`src/rtl/reset_seq_pkg.sv`:
```
// Shared types and elaboration helpers for the staggered reset sequencer.
package reset_seq_pkg;

  typedef enum logic [1:0] {
    ST_ASSERT,
    ST_DELAY,
    ST_RELEASE,
    ST_RUN
  } seq_state_e;

  function automatic int clog2_f(input int v);
    int r;
    r = 0;
    for (int i = 0; i < 31; i++) begin
      if ((1 << i) < v) r = i + 1;
    end
    return r;
  endfunction

  function automatic int max3_f(input int a, input int b, input int c);
    int m;
    m = (a > b) ? a : b;
    return (m > c) ? m : c;
  endfunction

endpackage

```
`src/rtl/reset_sync_2ff.sv`:
```
// Two-flop reset synchroniser: asserts asynchronously, releases on the second clock edge.
module reset_sync_2ff (
  input  logic i_clk,
  input  logic i_arst_n,
  output logic o_rst_n
);

  logic r_meta;
  logic r_sync;

  always_ff @(posedge i_clk or negedge i_arst_n) begin
    if (!i_arst_n) begin
      r_meta <= 1'b0;
      r_sync <= 1'b0;
    end else begin
      r_meta <= 1'b1;
      r_sync <= r_meta;
    end
  end

  assign o_rst_n = r_sync;

endmodule

```
`src/rtl/reset_sequencer.sv`:
```
// Multi-channel reset generator: common assert for a minimum width, then staggered release
// with per-channel hold. State | meaning: ASSERT all held | DELAY soft request pending |
// RELEASE channels dropping in slot order | RUN sequence complete.
module reset_sequencer
  import reset_seq_pkg::*;
#(
  parameter int NUM_OUT = 4,
  parameter int DELAY   = 10,
  parameter int WIDTH   = 50,
  parameter int STAGGER = 16
) (
  input  logic               clk,
  input  logic               async_reset_n_i,
  input  logic               reset_i,
  input  logic [NUM_OUT-1:0] hold_i,
  output logic [NUM_OUT-1:0] reset_o,
  output logic               done_o
);

  localparam int CNT_W = clog2_f(max3_f(DELAY, WIDTH, STAGGER * (NUM_OUT - 1)) + 1);
  localparam logic [CNT_W-1:0] DLY_TC = (DELAY > 0) ? CNT_W'(DELAY - 1) : '0;
  localparam logic [CNT_W-1:0] WID_TC = CNT_W'(WIDTH - 1);
  localparam logic [CNT_W-1:0] REL_TC = CNT_W'(STAGGER * (NUM_OUT - 1));

  if (NUM_OUT < 1) begin : g_chk_num_out
    $error("reset_sequencer: NUM_OUT must be >= 1");
  end
  if (WIDTH < 1) begin : g_chk_width
    $error("reset_sequencer: WIDTH must be >= 1");
  end

  logic               w_rst_n;
  seq_state_e         r_state;
  seq_state_e         w_state_nxt;
  logic [CNT_W-1:0]   r_cnt;
  logic [CNT_W-1:0]   w_cnt_nxt;
  logic [NUM_OUT-1:0] r_armed;
  logic [NUM_OUT-1:0] w_armed_nxt;
  logic [NUM_OUT-1:0] w_slot;
  logic [NUM_OUT-1:0] r_reset;
  logic [NUM_OUT-1:0] w_reset_nxt;
  logic               r_done;
  logic               w_seq;

  reset_sync_2ff u_sync (
    .i_clk    (clk),
    .i_arst_n (async_reset_n_i),
    .o_rst_n  (w_rst_n)
  );

  always_comb begin
    w_state_nxt = r_state;
    w_cnt_nxt   = r_cnt;
    case (r_state)
      ST_RUN: begin
        if (reset_i) begin
          w_state_nxt = (DELAY == 0) ? ST_ASSERT : ST_DELAY;
          w_cnt_nxt   = '0;
        end
      end
      ST_DELAY: begin
        if (r_cnt == DLY_TC) begin
          w_state_nxt = ST_ASSERT;
          w_cnt_nxt   = '0;
        end else begin
          w_cnt_nxt = r_cnt + 1'b1;
        end
      end
      ST_ASSERT: begin
        if (reset_i) begin
          w_cnt_nxt = '0;
        end else if (r_cnt == WID_TC) begin
          w_state_nxt = (REL_TC == '0) ? ST_RUN : ST_RELEASE;
          w_cnt_nxt   = '0;
        end else begin
          w_cnt_nxt = r_cnt + 1'b1;
        end
      end
      ST_RELEASE: begin
        if (reset_i) begin
          w_state_nxt = ST_ASSERT;
          w_cnt_nxt   = '0;
        end else begin
          w_cnt_nxt = r_cnt + 1'b1;
          if (w_cnt_nxt == REL_TC) w_state_nxt = ST_RUN;
        end
      end
      default: begin
        w_state_nxt = ST_ASSERT;
        w_cnt_nxt   = '0;
      end
    endcase
  end

  // Slots are judged on the next-state count so each channel drops on the edge its slot begins.
  assign w_seq = (w_state_nxt == ST_RELEASE) || ((w_state_nxt == ST_RUN) && (r_state != ST_RUN));

  for (genvar k = 0; k < NUM_OUT; k++) begin : g_ch
    localparam logic [CNT_W-1:0] SLOT = CNT_W'(k * STAGGER);
    assign w_slot[k] = w_seq && (w_cnt_nxt == SLOT);
  end

  assign w_armed_nxt = (w_state_nxt == ST_ASSERT) ? '0 : (r_armed | w_slot);
  assign w_reset_nxt = (w_state_nxt == ST_ASSERT) ? '1 : (r_reset & ~(w_armed_nxt & ~hold_i));

  always_ff @(posedge clk or negedge w_rst_n) begin
    if (!w_rst_n) begin
      r_state <= ST_ASSERT;
      r_cnt   <= '0;
      r_armed <= '0;
      r_reset <= '1;
      r_done  <= 1'b0;
    end else begin
      r_state <= w_state_nxt;
      r_cnt   <= w_cnt_nxt;
      r_armed <= w_armed_nxt;
      r_reset <= w_reset_nxt;
      r_done  <= (w_state_nxt == ST_RUN);
    end
  end

  assign reset_o = r_reset;
  assign done_o  = r_done;

endmodule

```
`config.mk`:
```
export PLATFORM = asap7
export DESIGN_NAME = reset_sequencer
export DESIGN_NICKNAME = d
export VERILOG_FILES = /design/src/rtl/reset_seq_pkg.sv /design/src/rtl/reset_sync_2ff.sv /design/src/rtl/reset_sequencer.sv
export SDC_FILE = /design/constraint.sdc
export NUM_CORES = 1
export LEC_CHECK = 0
export ABC_AREA = 1
export BUFFER_PORTS_ARGS = -buffer_cell BUFx3_ASAP7_75t_R
export CORE_ASPECT_RATIO = 1.75
export CORE_MARGIN = 1
export CORE_UTILIZATION = 30
export CORNER = TC
export CTS_CLUSTER_DIAMETER = 8
export DETAILED_ROUTE_END_ITERATION = 10
export GPL_TIMING_DRIVEN = 0
export PLACE_DENSITY = 0.56
export SETUP_SLACK_MARGIN = 10.0
export SYNTH_ARGS = -nofsm -noshare
export SYNTH_HDL_FRONTEND = slang
export SYNTH_SLANG_ARGS = --single-unit
```
`constraint.sdc`:
```
# times in ps, capacitances in fF
create_clock -name clk -period 350 [get_ports clk]
set_clock_uncertainty 20 [all_clocks]
set_input_delay 35 -clock clk [delete_from_list [all_inputs] [get_ports clk]]
set_output_delay 35 -clock clk [all_outputs]
set_load 5 [all_outputs]
```
==> impl_metrics.yaml, run 1 <==
status:
  status: "complete, no violations"
critical_path:
  cp.depth: 10
  critPathMaxFanout: 5
  critPathKind: "flop to flop"
  crit_required_ps: 358
  critPathTopFamily: "simple AND/OR/NAND/NOR gates"
  path_cells: "NOR2x2 > BUFx3 > NOR2x1 > OA21x2 > OAI21x1 > NAND3x1 > NOR2x2 > AOI21x1 > NAND2x2 > NAND2x2"
  startpoint_type: "flop"
  arrival_ps: 341
  cp_slowest_cell: "DFFASRHQNx1"
  r2r_cells: 10
  worst-path-buf-inv: 1
  critPathMaxStageDelay_ps: 78
  end_kind: "flop"
finish:
  syn2layout_area_growth_pct: 37.8
  final_cell_count_no_fill: 271
  post-route-util: 0.427
  final_layout_size_suffix_gt1_frac: 0.335
  nNetsFinal: 205
  antenna_cells: 0
  nFillCells: 306
global_route:
  grt_pass1_wl_um: 524
  track_usage: 0.0429
  grt_max_degree: 18
  grt_pass1_vias: 1238
  grt-ovfl-total: 0
floorplanning:
  die_area_um2: 95.7
  core_area_um2: 57.7
  rows: 37
  start_util: 0.310
  pin_count: 12
  die_h_um: 12.2
  die_w_um: 7.84
placed_design:
  place_inst: 239
  hpwl_um: 260
  finalWeightedCongestion: 0.489
  port_buffers: 11
logic_synthesis:
  synth.yosys.warnings: 1
  syn-instance-count: 135
  avgSynthCellArea_um2: 0.132
  ys_types: 22
  syn-cell-area_um2: 17.9
  yosysSeqAreaShare: 0.403
  ys_ff_latch: 19
clock_network:
  cts_tree: "done"
  clkLatencyLatePin_ps: 45
  cts_buffers: 3
  clk_pin_slew_worst_paths_ps: 31
  cts_root_buffer: "BUFx2"
  clockBufferDepth: 2
  h-tree-depth: 1
  cts_sinks: 19
worst_hold_path:
  hp-class: "primary input to flop"
  holdPathStages: 4
sta:
  fmax_mhz: 3000
  max_slew_margin: 0.526
  setup_viol: 0
  rsz0062_at_grt: "true"
  min_period_ps: 334
  slew_viol_final: 0
  worst_pin_slew_ps: 152
  fin_crit_sh: 0.953
  hold_violations: 0
flow_run:
  cap_viol_max_count: 0
routing:
  drt-pass1-iter-count: 2
  drc: 0
  vias: 1189
  drt_wl_total_um: 315
  wl_per_cell_um: 1.16
  ant_nets: 0
  drtIter0Drc: 21
  viasPerCell: 4.39
power:
  intPower_uw: 63.0
  powerDensity_nw_per_um2: 3840
  pwr-share-clk: 0.321
  irDropWorstVdd_mv: 1.14
  p_leak_nw: 19.4
  switchingPower_uw: 31.5
  p_comb_frac: 0.215
  seqPwrFrac: 0.464
  swShare: 0.333
  power_uw: 94.5
stage by stage:
stage	TNS (ps)	area (um2)	setup WS, ps	hold WS [ps]
6_report	0	24.6	16.3	3.53
2_1_floorplan	0	18.7	9.18	-6.16
3_3_place_gp	-68.3	21.8	-17.6	5.93
4_1_cts	0	23.3	7.05	3.15
5_1_grt	0	24.6	4.99	2.26
3_5_place_dp	-78.2	21.8	-20.3	6.07
logic make-up after synthesis:
group                     count (synthesis)  synth area share
DFF                                      19             0.403
other                                     1           0.00245
xor gates and xnor gates                  1           0.00897
AOI/OAI and AO/OA                        28             0.184
and+or+nand+nor                          53             0.316
buffers and inverters                    33            0.0848
placed cells by master (no fill, tap or decap):
master,netlist,final
DFFASRHQNx1,19,19
AND3x1,4,4
TIEHIx1,1,20
AND2x2,4,4
INVx2,5,5
AOI21x1,12,12
AO21x1,2,2
INVx1,28,28
XOR2x2,1,1
NAND2x2,4,5
NOR2x2,4,4
OR2x2,1,1
NOR2x1,16,16
NOR3x1,1,1
BUFx6f,0,3
BUFx2,0,15
OAI21x1,9,9
BUFx3,0,25
NAND3x1,3,3
NAND2x1,14,13
OA21x2,1,1
AOI22x1,3,3
NAND3x2,1,1
AO22x1,1,1
AND2x4,1,1
cells in the mapped netlist (all sizes together):
cell,n,area (um2)
AND2,5,0.496
AND3,4,0.350
AO21,2,0.175
AO22,1,0.131
AOI21,12,1.40
AOI22,3,0.437
DFFASRHQN,19,7.20
INV,33,1.52
NAND2,18,1.81
NAND3,4,0.773
NOR2,20,1.98
NOR3,1,0.160
OA21,1,0.102
OAI21,9,1.05
OR2,1,0.0875
TIEHI,1,0.0437
XOR2,1,0.160
registers in the layout, summed over array words and instances, names as in the netlist:
signal / flops
r_armed: 4
done_o: 1
r_cnt: 6
reset_o: 4
u_sync.o_rst_n: 1
r_state: 2
u_sync.r_meta: 1
cell type report:
class,instances,area [um2],share of cell area
Tap cell,74,2.16,0.0876
Multi-Input combinational cell,82,9.17,0.372
Sequential cell,19,7.20,0.292
Tie cell,20,0.875,0.0355
Clock buffer,4,0.292,0.0118
Timing Repair Buffer,39,3.43,0.139
Inverter,33,1.52,0.0615
power groups by stage:
stage	clock network, mW	registers, mW	logic, mW
final	0.0304	0.0438	0.0203
after global routing	0.0330	0.0438	0.0214
after floorplan	0	0.0455	0.0120
after detailed placement	0	0.0456	0.0152
after CTS	0.0310	0.0441	0.0172
after global placement	0	0.0456	0.0150
repair_timing:
item,CTS,global route
hold endpoints to repair,6,0
hold buffers,11,0
endpoints found under the setup margin,4,10
pin swaps,1,8
resized for setup,0,2
setup buffers,4,13
layer usage:
layer	wire, um	global-route usage	share of wire	vias up
M7	0	0	0	-
M2	94	0.0709	0.30	642
M5	6	0.0108	0.019	0
M4	10	0.00804	0.032	8
M1	-	-	-	514
M6	0	0	0	0
M3	204	0.112	0.65	25
worst paths after layout:
kind / startpoint / end / slack, ps
setup reg to reg: r_cnt[0] / reset_o[1] / 16
setup / recovery: r_cnt[0] / reset_o[1] / 16
hold / removal: hold_i[1] / reset_o[1] / 4
hold reg to reg: u_sync.r_meta / u_sync.o_rst_n / 26
min in group asynchronous: async_reset_n_i / u_sync.r_meta / 14
max in group asynchronous: u_sync.o_rst_n / reset_o[1] / 182
tightest hold or removal path, delay by kind of cell:
kind	cells	cell delay (ps)
AO/OA/AOI/OAI	1	14
buffers and inverters	2	31
AND/OR/NAND/NOR	1	8
Note: power is estimated with default switching activity, not from simulation.
==> run 2: changes to the inputs <==
Settings changed: CORE_ASPECT_RATIO 1.75 to 0.7.
==> run 2 against run 1 <==
  * Largest cell class unchanged
  * Highest routed layer unchanged
  * Clock power grew 3%
  * Critical path depth is the same
  * Setup slack improved by 7.8 ps
  * Utilization is 2.1 points lower
  * Final cell count fell by 13%
  * Flip-flop and latch count stayed put
  * Critical endpoint unchanged
  * Design area shrank 6.0%
==> impl_metrics.yaml, run 2 (synthesis results as in run 1) <==
status:
  status: "complete, no violations"
finish:
  post-route-util: 0.406
  final_cell_count_no_fill: 236
  layout_common_cells: "INVx1 (28), TIEHIx1 (20), DFFASRHQNx1 (19)"
  largest-register: "r_cnt"
  syn2layout_area_growth_pct: 29.5
  nNetsFinal: 198
  final_layout_size_suffix_gt1_frac: 0.305
  antenna_cells: 0
  largest_register_ffs: 6
  layout_commonest_cell: "INVx1"
clock_network:
  cts_tree: "done"
  clk_pin_slew_worst_paths_ps: 33
  h-tree-depth: 1
  cts_buffers: 3
  cts_sinks: 19
  clockBufferDepth: 2
  cts_root_buffer: "BUFx2"
  clkLatencyLatePin_ps: 46
placed_design:
  hpwl_um: 234
  finalWeightedCongestion: 0.486
  pre_cts_slack_ps: -17.9
  place_inst: 211
  port_buffers: 11
critical_path:
  r2r-start: "r_cnt[1]"
  startpoint_type: "flop"
  end_kind: "flop"
  critPathKind: "flop to flop"
  crit_start: "r_cnt[1]"
  critPathMaxFanout: 5
  timing.rr.end: "reset_o[1]"
  arrival_ps: 335
  r2r_cells: 10
  ff2ff_setup_slack_ps: 24
  crit_required_ps: 359
global_route:
  grt_max_degree: 18
  track_usage: 0.0424
  grt_pass1_vias: 1166
  grt-ovfl-total: 0
  grt_pass1_wl_um: 507
floorplanning:
  pin_count: 12
  die_area_um2: 94.9
  core_area_um2: 57.0
  die_w_um: 11.2
  rows: 23
  start_util: 0.314
  die_h_um: 8.46
power:
  seqPwrFrac: 0.468
  p_leak_nw: 18.1
  intPower_uw: 61.8
  pwr-share-clk: 0.333
  swShare: 0.340
  irDropWorstVdd_mv: 1.47
  powerDensity_nw_per_um2: 4040
  p_comb_frac: 0.198
  switchingPower_uw: 31.8
worst_hold_path:
  min_to: "reset_o[1]"
  hp-class: "primary input to flop"
  holdPathStages: 4
  holdCritStartpoint: "hold_i[1]"
sta:
  min_period_ps: 326
  worst_pin_slew_ps: 153
  setup-tns-final_ps: 0
  rsz0062_at_grt: "false"
  slew_viol_final: 0
  setup_viol: 0
  hold_violations: 0
  fin_crit_sh: 0.931
  fmax_mhz: 3070
  finalWorstSetupSlack_ps: 24.1
  max_slew_margin: 0.522
routing:
  wl_per_cell_um: 1.25
  drc: 0
  drtIter0Drc: 1
  viasPerCell: 5.10
  drt-pass1-iter-count: 2
  vias: 1203
  ant_nets: 0
  drt_wl_total_um: 296
flow_run:
  cap_viol_max_count: 0
[run 2: cell types whose count changed in the layout (fill, tap and decap cells not counted)]
cell,delta
BUFx3,-7
NAND2x1,+1
NAND2x2,-1
[run 2: per-layer routing]
metal | GRT usage | vias to the layer above | wire length, um
M4 | 0.0116 | 12 | 20
M3 | 0.0834 | 53 | 142
M5 | 0.0134 | 0 | 9
M1 | - | 500 | -
M2 | 0.0977 | 638 | 124
M7 | 0 | - | 0
M6 | 0 | 0 | 0
[run 2: repair_timing]
| item | CTS | global route |
|---|---|---|
| pin swaps | 1 | 4 |
| endpoints found under the setup margin | 4 | 9 |
| hold endpoints to repair | 6 | 0 |
| gates resized for setup | 0 | 1 |
| hold buffers | 11 | 0 |
| setup buffers | 4 | 6 |
[run 2: power groups by stage]
stage	Clock (mW)	Sequential, mW	Combinational, mW
after CTS	0.0324	0.0441	0.0171
after global placement	0	0.0456	0.0149
after detailed placement	0	0.0456	0.0151
after floorplan	0	0.0455	0.0120
final	0.0312	0.0438	0.0186
after global routing	0.0344	0.0438	0.0197
[run 2: critical path, cell delays in order, from the launching register on]
cell and delay [ps]:
DFFASRHQNx1 79, BUFx3 31, NAND3x1 22, INVx1 17, AOI21x1 16, OAI21x1 16, NAND3x1 21, NOR2x2 24
AOI21x1 26, NAND2x2 22, NAND2x2 16
[run 2: final cells by class]
type	instances	area [um2]
Clock buffer	4	0.292
Fill cell	305	33.9
Inverter	33	1.52
Multi-Input combinational cell	82	9.11
Sequential cell	19	7.20
Tap cell	46	1.34
Tie cell	20	0.875
Timing Repair Buffer	32	2.81
[run 2: worst max path at each step]
stage                 endpoint  slack (ps)  cells past startpoint
floorplan           reset_o[0]           9                     11
global placement    reset_o[3]         -16                     11
detailed placement  reset_o[2]         -18                     11
CTS                 r_armed[0]          13                     10
global route        reset_o[1]          11                     10
finish              reset_o[1]          24                     10
[run 2: metrics by stage]
step	cell area (um2)	power, mW	hold WS [ps]
global route	23.2	0.0979	0.361
detailed placement	21.0	0.0607	5.96
global placement	21.0	0.0605	5.84
CTS	22.5	0.0936	0.663
floorplan	18.7	0.0575	-6.16
finish	23.2	0.0936	2.60
==> run 3: changes to the inputs <==
Settings changed: SETUP_SLACK_MARGIN 10.0 to 40.0.
==> run 3 against run 2 <==
  * Final cell count is 3.8% higher
  * First-iteration DRC count is 100% higher
  * Critical path type unchanged
  * Combinational power is 12% higher
  * Hold slack better by 9.1 ps
==> impl_metrics.yaml, run 3 (synthesis results as in run 1) <==
status:
  status: "complete, no violations"
power:
  p_leak_nw: 20.5
  power_uw: 106
  powerDensity_nw_per_um2: 4370
  irDropWorstVdd_mv: 2.14
placed_design:
  finalWeightedCongestion: 0.542
  hpwl_um: 242
  port_buffers: 11
  pre_cts_slack_ps: -22.7
floorplanning:
  pin_count: 12
  rows: 23
  core_area_um2: 57.0
  die_area_um2: 94.9
  die_w_um: 11.2
  die_h_um: 8.46
  start_util: 0.314
critical_path:
  timing.rr.end: "r_armed[1]"
  critPathKind: "flop to flop"
  critPathMaxFanout: 4
  endpoint: "r_armed[1]"
  crit_required_ps: 358
  startpoint_type: "flop"
  crit_start: "r_cnt[1]"
  arrival_ps: 341
  end_kind: "flop"
  r2r_cells: 11
  ff2ff_setup_slack_ps: 17
  r2r-start: "r_cnt[1]"
routing:
  wl_m3_um: 160
  vias: 1272
  drt_wl_total_um: 322
  wl_m2_um: 137
  drtIter0Drc: 2
  viasPerCell: 5.19
  ant_nets: 0
  wl_per_cell_um: 1.31
  drt-pass1-iter-count: 3
  wl_m4_um: 15
  drc: 0
finish:
  antenna_cells: 0
  layout_common_cells: "INVx1 (27), BUFx3 (25), TIEHIx1 (20)"
  syn2layout_area_growth_pct: 36.4
  nFillCells: 281
  layout_commonest_cell: "INVx1"
  final_layout_size_suffix_gt1_frac: 0.362
  nNetsFinal: 207
  largest_register_ffs: 6
  post-route-util: 0.428
  largest-register: "r_cnt"
sta:
  hold_violations: 0
  finalWorstSetupSlack_ps: 16.7
  rsz0062_at_grt: "true"
  setup-tns-final_ps: 0
  max_slew_margin: 0.504
  worst_pin_slew_ps: 159
  min_period_ps: 333
  fin_crit_sh: 0.952
  slew_viol_final: 0
  fmax_mhz: 3000
  setup_viol: 0
global_route:
  grt-ovfl-total: 0
  use_m4: 0.0116
  grt_pass1_vias: 1248
  track_usage: 0.0470
  grt_max_degree: 18
  gr-usage-m2: 0.110
  grt_pass1_wl_um: 570
  grt_use_m3: 0.0927
  top_usage_layer: "M2"
clock_network:
  clk_pin_slew_worst_paths_ps: 33
  cts_buffers: 3
  h-tree-depth: 1
  clkLatencyLatePin_ps: 47
  clockBufferDepth: 2
  cts_sinks: 19
  cts_root_buffer: "BUFx2"
  cts_tree: "done"
worst_hold_path:
  hp-class: "primary input to asynchronous set/reset pin"
flow_run:
  cap_viol_max_count: 0
## run 3: cell count changes in the layout (fill, tap and decap cells not counted), sizes merged
cell | before | now
BUF | 36 | 45
## run 3: power by group
group,switching [mW],total (mW),leakage (nW),internal (mW)
clock network,0.0208,0.0416,0.512,0.0208
registers,0.00134,0.0440,3.06,0.0427
logic,0.0120,0.0209,16.9,0.00884
## run 3: worst max-delay path: stages, from the launching register on
cell         delay, ps
DFFASRHQNx1         85
NOR2x2              32
BUFx6f              26
NOR2x1              13
NOR3x1              16
AOI21x1             22
NAND2x2             14
NOR2x2              15
BUFx6f              23
AOI21x1             15
BUFx3               21
AOI21x1             12
## run 3: through the flow
stage,instances,area (um2),hold slack [ps]
floorplan,154,18.7,-6.16
global placement,211,21.0,5.86
detailed placement,211,21.0,6.04
CTS,240,23.9,10.0
global route,245,24.4,9.02
finish,245,24.4,11.8
## run 3: what timing repair did
item | in CTS | in global routing
setup endpoints to repair | 10 | 10
setup buffers | 13 | 5
pin swaps | 18 | 6
hold buffers | 12 | 0
hold endpoints to repair | 6 | 0
gates resized for setup | 6 | 1
## run 3: worst min-delay path by stage
| stage | start | endpoint | slack, ps | depth (start not counted) |
|---|---|---|---|---|
| after floorplan | async_reset_n_i | u_sync.o_rst_n | -6 | 0 |
| after global placement | async_reset_n_i | u_sync.o_rst_n | 6 | 1 |
| after detailed placement | async_reset_n_i | u_sync.r_meta | 6 | 1 |
| after CTS | reset_i | r_cnt[0] | 10 | 4 |
| after global routing | async_reset_n_i | u_sync.o_rst_n | 9 | 5 |
| final | async_reset_n_i | u_sync.o_rst_n | 12 | 5 |
## run 3: cell type report
type	instances	area, um2	area share
Clock buffer	4	0.423	0.0173
Inverter	33	1.55	0.0634
Multi-Input combinational cell	82	9.35	0.383
Sequential cell	19	7.20	0.295
Tap cell	46	1.34	0.0550
Tie cell	20	0.875	0.0359
Timing Repair Buffer	41	3.65	0.150
## run 3: routing by layer
metal | part of all wire | vias up
M7 | 0 | -
M6 | 0 | 0
M5 | 0.025 | 0
M4 | 0.047 | 10
M3 | 0.50 | 47
M2 | 0.43 | 697
M1 | - | 518
